--- config.mk ---
export PLATFORM = asap7
export DESIGN_NAME = cluster_address_encoder_flat
export DESIGN_NICKNAME = d
export VERILOG_FILES = /design/src/rtl/cluster_pkg.sv /design/src/rtl/cluster_address_encoder_if.sv /design/src/rtl/priority_encoder64.sv /design/src/rtl/cluster_address_encoder.sv /design/src/flat_wrapper.sv
export SDC_FILE = /design/constraint.sdc
export NUM_CORES = 2
export LEC_CHECK = 0
export ABC_AREA = 1
export BUFFER_PORTS_ARGS = -buffer_cell BUFx2_ASAP7_75t_R
export CORE_MARGIN = 3
export CORE_UTILIZATION = 35
export CORNER = TC
export DETAILED_ROUTE_END_ITERATION = 8
export PLACE_DENSITY = 0.59
export SETUP_SLACK_MARGIN = 5.0
export SLEW_MARGIN = 20
export SYNTH_ARGS = -nofsm -noshare
export SYNTH_HDL_FRONTEND = slang
export SYNTH_SLANG_ARGS = --single-unit
--- constraint.sdc ---
# times in ps, capacitances in fF
create_clock -name clock -period 590 [get_ports clock]
set_input_delay 59 -clock clock [delete_from_list [all_inputs] [get_ports clock]]
set_output_delay 59 -clock clock [all_outputs]
set_load 2 [all_outputs]
--- src/rtl/cluster_pkg.sv ---
// Shared constants and types for the cluster address encoder.
// Geometry of the 768-bit partition vector and the packed cluster list.
package cluster_pkg;

  localparam int MXSEGS     = 12;
  localparam int SEGSIZE    = 64;
  localparam int MXADRB     = 10;
  localparam int MXCLUSTERS = 8;
  localparam int MXBITS     = MXSEGS * SEGSIZE;
  localparam int SEGADRB    = 6;
  localparam int SEGIDXB    = MXADRB - SEGADRB;
  localparam int PASSB      = 3;
  localparam int SLOTW      = MXADRB + 1;
  localparam int CLUSTERW   = MXCLUSTERS * SLOTW;

  localparam logic [MXADRB-1:0] ADR_INVALID = '0;
  localparam logic [PASSB-1:0]  LAST_PASS   = PASSB'(MXCLUSTERS - 1);

  typedef logic [SLOTW-1:0] slot_t;

  function automatic slot_t mk_slot(
    input logic              vld,
    input logic [MXADRB-1:0] adr
  );
    return {vld, adr};
  endfunction

endpackage

--- src/rtl/cluster_address_encoder_if.sv ---
// Bus between the truncator, the encoder and the packet formatter.
// master: upstream/driver side, slave: the encoder itself.
interface cluster_address_encoder_if;
  import cluster_pkg::*;

  logic [PASSB-1:0]    pass;
  logic [MXBITS-1:0]   vpfs_in;
  logic [MXADRB-1:0]   adr_out;
  logic                vld_out;
  logic [PASSB-1:0]    pass_out;
  logic [CLUSTERW-1:0] clusters_out;
  logic                frame_strobe;
  logic                overflow;

  modport master (
    output pass,
    output vpfs_in,
    input  adr_out,
    input  vld_out,
    input  pass_out,
    input  clusters_out,
    input  frame_strobe,
    input  overflow
  );

  modport slave (
    input  pass,
    input  vpfs_in,
    output adr_out,
    output vld_out,
    output pass_out,
    output clusters_out,
    output frame_strobe,
    output overflow
  );

endinterface

--- src/rtl/priority_encoder64.sv ---
// 64-bit lowest-set-bit encoder with valid and multiple-hit flags.
// Purely combinational; the caller registers the result.
module priority_encoder64 (
  input  logic [63:0] seg_i,
  output logic        vld_o,
  output logic [5:0]  adr_o,
  output logic        multi_o
);

  always_comb begin
    adr_o = '0;
    for (int i = 63; i >= 0; i--) begin
      if (seg_i[i]) adr_o = 6'(i);
    end
  end

  assign vld_o   = |seg_i;
  assign multi_o = |(seg_i & (seg_i - 64'd1));

endmodule

--- src/rtl/cluster_address_encoder.sv ---
// Two-stage lowest-set-bit encoder over the truncated S-bit vector,
// plus a per-frame collector building the packed cluster list.
module cluster_address_encoder
  import cluster_pkg::*;
(
  input logic                      clock,
  input logic                      reset,
  cluster_address_encoder_if.slave io
);

  logic [MXSEGS-1:0]              enc_vld;
  logic [MXSEGS-1:0]              enc_multi;
  logic [MXSEGS-1:0][SEGADRB-1:0] enc_adr;

  for (genvar g = 0; g < MXSEGS; g++) begin : g_seg
    priority_encoder64 u_pe (
      .seg_i   (io.vpfs_in[g*SEGSIZE +: SEGSIZE]),
      .vld_o   (enc_vld[g]),
      .adr_o   (enc_adr[g]),
      .multi_o (enc_multi[g])
    );
  end

  logic [MXSEGS-1:0]              s1_vld_q;
  logic [MXSEGS-1:0]              s1_multi_q;
  logic [MXSEGS-1:0][SEGADRB-1:0] s1_adr_q;
  logic [PASSB-1:0]               s1_pass_q;

  always_ff @(posedge clock) begin
    if (reset) begin
      s1_vld_q   <= '0;
      s1_multi_q <= '0;
      s1_adr_q   <= '0;
      s1_pass_q  <= '0;
    end else begin
      s1_vld_q   <= enc_vld;
      s1_multi_q <= enc_multi;
      s1_adr_q   <= enc_adr;
      s1_pass_q  <= io.pass;
    end
  end

  logic [MXADRB-1:0] adr_d, adr_q;
  logic              vld_d, vld_q;
  logic              multi_d, multi_q;
  logic [PASSB-1:0]  pass_q;
  logic              sel_multi;

  // Lowest valid segment wins; its index forms the upper address bits.
  always_comb begin
    adr_d     = ADR_INVALID;
    sel_multi = 1'b0;
    for (int s = MXSEGS - 1; s >= 0; s--) begin
      if (s1_vld_q[s]) begin
        adr_d     = {SEGIDXB'(s), s1_adr_q[s]};
        sel_multi = s1_multi_q[s];
      end
    end
    vld_d   = |s1_vld_q;
    multi_d = sel_multi
            | (|(s1_vld_q & (s1_vld_q - MXSEGS'(1))));
  end

  always_ff @(posedge clock) begin
    if (reset) begin
      adr_q   <= '0;
      vld_q   <= 1'b0;
      multi_q <= 1'b0;
      pass_q  <= '0;
    end else begin
      adr_q   <= adr_d;
      vld_q   <= vld_d;
      multi_q <= multi_d;
      pass_q  <= s1_pass_q;
    end
  end

  slot_t [MXCLUSTERS-1:0] shadow_d, shadow_q;
  slot_t [MXCLUSTERS-1:0] clusters_d, clusters_q;
  logic                   strobe_d, strobe_q;
  logic                   ovf_d, ovf_q;
  slot_t                  cur;

  // Last pass closes the frame: publish, then start a clean shadow.
  always_comb begin
    cur        = mk_slot(vld_q, adr_q);
    shadow_d   = shadow_q;
    clusters_d = clusters_q;
    strobe_d   = 1'b0;
    ovf_d      = ovf_q;
    if (pass_q == LAST_PASS) begin
      clusters_d                 = shadow_q;
      clusters_d[MXCLUSTERS-1]   = cur;
      strobe_d                   = 1'b1;
      ovf_d                      = multi_q;
      shadow_d                   = '0;
    end else begin
      shadow_d[pass_q] = cur;
    end
  end

  always_ff @(posedge clock) begin
    if (reset) begin
      shadow_q   <= '0;
      clusters_q <= '0;
      strobe_q   <= 1'b0;
      ovf_q      <= 1'b0;
    end else begin
      shadow_q   <= shadow_d;
      clusters_q <= clusters_d;
      strobe_q   <= strobe_d;
      ovf_q      <= ovf_d;
    end
  end

  assign io.adr_out      = adr_q;
  assign io.vld_out      = vld_q;
  assign io.pass_out     = pass_q;
  assign io.clusters_out = clusters_q;
  assign io.frame_strobe = strobe_q;
  assign io.overflow     = ovf_q;

endmodule
--- src/flat_wrapper.sv ---
// flat-port wrapper written by rule: the top's interface ports become plain ports
module cluster_address_encoder_flat import cluster_pkg::*;
  (clock, reset, io_pass, io_vpfs_in, io_adr_out, io_vld_out, io_pass_out, io_clusters_out, io_frame_strobe, io_overflow);
  cluster_address_encoder_if io_i ();
  input logic clock;
  input logic reset;
  input wire logic [$bits(io_i.pass)-1:0] io_pass;
  input wire logic [$bits(io_i.vpfs_in)-1:0] io_vpfs_in;
  output wire logic [$bits(io_i.adr_out)-1:0] io_adr_out;
  output wire logic [$bits(io_i.vld_out)-1:0] io_vld_out;
  output wire logic [$bits(io_i.pass_out)-1:0] io_pass_out;
  output wire logic [$bits(io_i.clusters_out)-1:0] io_clusters_out;
  output wire logic [$bits(io_i.frame_strobe)-1:0] io_frame_strobe;
  output wire logic [$bits(io_i.overflow)-1:0] io_overflow;
  assign io_i.pass = io_pass;
  assign io_i.vpfs_in = io_vpfs_in;
  assign io_adr_out = io_i.adr_out;
  assign io_vld_out = io_i.vld_out;
  assign io_pass_out = io_i.pass_out;
  assign io_clusters_out = io_i.clusters_out;
  assign io_frame_strobe = io_i.frame_strobe;
  assign io_overflow = io_i.overflow;
  cluster_address_encoder u_core (.clock(clock), .reset(reset), .io(io_i));
endmodule
==> impl_results.md <==
- Status: finished, final reports clean
- Cells after synthesis: 4425
- # setup viols final: 0
- Worst-Skew Late Latency: between 90 and 100 ps
- YS warnings: 1
- Largest net degree at the start of global routing: 151
- Max clock buf depth: 3
- Final max-slew violation count: 0
- Synth Net Count: 5198
- Top-level I/O count: 877
- First drt pass iteration count: 4
- Synthesized-area fraction occupied by ao, oa, aoi and oai cells: 36.94%
- Post-synth top area share: a little under a fifth
- Yosys top cell by area: DFFHQNx1
- Synth Flop Type: DFFHQNx1
- Slew @ Worst Pin: ~220 ps
- Crit. End Element: register
- Most frequent cell after synthesis: INVx1
- Pwr Density: 2916 nW/um^2
- # rows: 131
- Root buf cell: BUFx8
- DRC: 0
- RR Startpoint: u_core.s1_vld_q[10]$_SDFF_PP0_
- Die ar.: 1733 um^2
- Core ar.: 1259 um^2
- Die height: 41.63 um
- Worst Hold End: u_core.s1_adr_q[17]$_SDFF_PP0_
- PortBufs: 876
- CP required: 666 ps
- Layout fillers: 7154
- HPWL after detailed placement: between 15000 and 20000 um
- Sw Ratio: 33.91%
- N_diodes: 0
- Period minus WS final: between 400 and 500 ps
- Vias in the first global route: 38760
- Slowest CP cell: OA21x2
- Slew margin rel.: 32.47%
- Fmax achieved: 2.091 GHz
- Combinational family with the most area after synthesis: compound AO/OA/AOI/OAI gates
- Reg power frac: 38.5%
- Post-synth top cells: INVx1, NOR2x1, AOI21x1
- Pleak: 428.0 nW
- Internal reg-to-reg setup slack: ~150 ps
- Synthesis-stage register bit count: between 200 and 300
- Worst-path maximum fanout: 3
- Worst Path Arrival: 555 ps
- FF-to-FF path depth: 13
- Initial cell density of the core: about a third
- Hold Crit Start: io_vpfs_in[159]
- Drt wl/cell: ~3.1 um
- Non-Filler Instances: about 5600
- Clock transition at path regs: 16 ps
- DRT Wirelength: between 15000 and 20000 um
- P&R area growth vs syn: 18.05%
- Reg2reg end: u_core.multi_q$_SDFF_PP0_
- P_sw: 0.0005188 W
- Routed vias: approximately 43000
- Comb power frac: 32.8%
- CTS tree: done
- Max Cap Violations: 0
- Sequential area share after synthesis: 18.44%
- Yosys cell types: 40
- Hold Path Class: input pin to register
- Crit Path Class: input pin to register
- Number of CTS-inserted buffers: 18
- Peak supply drop: 2.424 mV
- Final antenna-violating net count: 0
- H-tree Lvls: 1
- Adder-cell share of the synthesized area: 1.329%
- Fin crit share: 81.07%
- Cell count after placement: 5559
- Total track usage: roughly 11%
- Final hold slack: 5.485 ps
- Setup TNS: 0 ps
- P_int: 0.001011 W
- Mapped Area: 444.4 um^2
- Fin util: 41.68%
- Clock share of power: 28.7%
- Die width: 41.63 um
- Top post-synthesis cells by area: DFFHQNx1, INVx1, AOI21x1, OAI21x1, NOR2x1
- Simple-Gate Fraction of Synth Area: 31.87%
- Post-placement cell area: 513.0 um^2
- Fin area: 524.6 um^2
- DR vias/cell: 7.554
- Critical path startpoint category: input pin
- Final Hold Fails: 0
- Share of layout cells above drive strength 1: between 30 and 40%
- Setup bufs post-CTS: 0
- CTS Sinks: 281
- Nets@finish: 6076
- Final Wtd Congestion: 0.6398
- Global-route wire length before repair: 24200 um
- Xor/xnor share of the synthesized area: 0%
- RSZ-0062 raised after global routing: no
- Post-route clock skew: just over 9 ps
- Max incr delay on CP: 25 ps
- Hold depth: 3
- Synth async-reset ratio: 0%
- Syn avg cell area: 0.1004 um^2
- First-iteration detailed-routing DRC count: 851
- Global route overflow: 0
-- state kept, by name, indices dropped and copies added, names as in the netlist --
| register | cells |
|---|---|
| u_core.io.clusters_out | 88 |
| u_core.shadow_q | 77 |
| u_core.s1_adr_q | 72 |
| u_core.s1_multi_q | 12 |
| u_core.s1_vld_q | 12 |
| u_core.io.adr_out | 10 |
| u_core.io.pass_out | 3 |
| u_core.s1_pass_q | 3 |
| u_core.io.frame_strobe | 1 |
| u_core.io.overflow | 1 |
| u_core.io.vld_out | 1 |
| u_core.multi_q | 1 |
-- metal layers --
| layer | global-route usage [%] | routed length [um] |
|---|---|---|
| M3 | 19.92 | 7072 |
| M7 | 0 | 0 |
| M6 | 0.006970 | 1 |
| M2 | 22.53 | 5936 |
| M5 | 7.120 | 1879 |
| M4 | 6.421 | 2354 |
-- stage by stage --
| step | total power (W) | setup WS [ps] |
|---|---|---|
| 2_1_floorplan | 0.0009065 | 98.64 |
| 6_report | 0.001530 | 111.7 |
| 3_5_place_dp | 0.001101 | 41.71 |
| 3_3_place_gp | 0.001098 | 36.39 |
| 5_1_grt | 0.001578 | 89.21 |
| 4_1_cts | 0.001536 | 116.7 |
-- kinds of logic after synthesis --
family,after synthesis
flops,281
fa+ha+maj,45
simple gates,1547
buf+inv,1096
compound gates,1456
-- layout make-up --
cell class                 instances  area [um^2]  share of cell area (%)
multi-input combinational       3048        311.7                   59.41
sequential                       281        81.94                   15.62
timing repair buffer             938        69.01                   13.15
inverter                        1016        44.92                   8.563
tap                              328        9.564                   1.823
clock buffer                      23        5.919                   1.128
clock inverter                     9        1.589                  0.3029
-- power by group through the flow --
stage / combinational [W] / sequential, W / clock [W]
2_1_floorplan: 0.000307 / 0.000600 / 0
3_3_place_gp: 0.000490 / 0.000608 / 0
3_5_place_dp: 0.000492 / 0.000608 / 0
4_1_cts: 0.000500 / 0.000590 / 0.000446
5_1_grt: 0.000526 / 0.000589 / 0.000463
6_report: 0.000502 / 0.000589 / 0.000439
-- what timing repair did --
action                                 in CTS  in global routing
hold buffers                               51                  0
endpoints found under the hold margin      29                  0
gates resized for setup                     0                  0
-- cells in the final DEF (no fill, tap or decap), types with 32 or more instances in the layout --
| master | count |
|---|---|
| OAI21x1 | 297 |
| INVx1 | 994 |
| AO21x1 | 282 |
| NAND2x1 | 297 |
| DFFHQNx1 | 281 |
| AND5x1 | 86 |
| AO22x1 | 103 |
| MAJx2 | 45 |
| AOI21x1 | 300 |
| AND3x1 | 281 |
| AND4x1 | 52 |
| BUFx2 | 929 |
| OA21x2 | 226 |
| AO221x1 | 32 |
| AND2x2 | 242 |
| NOR2x1 | 358 |
| OA211x2 | 144 |
| OR3x1 | 127 |
-- worst max-delay path, delay by kind of cell --
kind	cells	cell delay, ps
AOI/OAI and AO/OA	30	409
buffers and inverters	4	69
and+or+nand+nor	1	13
-- worst max-delay path by stage --
| stage | start | endpoint | slack (ps) | depth (start not counted) |
|---|---|---|---|---|
| after floorplan | io_vpfs_in[763] | u_core.s1_adr_q[67]$_SDFF_PP0_ | 99 | 19 |
| after global placement | io_vpfs_in[126] | u_core.s1_adr_q[6]$_SDFF_PP0_ | 36 | 34 |
| after detailed placement | io_vpfs_in[126] | u_core.s1_adr_q[6]$_SDFF_PP0_ | 42 | 34 |
| after CTS | io_vpfs_in[447] | u_core.s1_adr_q[36]$_SDFF_PP0_ | 117 | 35 |
| after global routing | io_vpfs_in[447] | u_core.s1_adr_q[36]$_SDFF_PP0_ | 89 | 35 |
| final | io_vpfs_in[447] | u_core.s1_adr_q[36]$_SDFF_PP0_ | 112 | 35 |
Note: power is estimated with default switching activity, not from simulation.
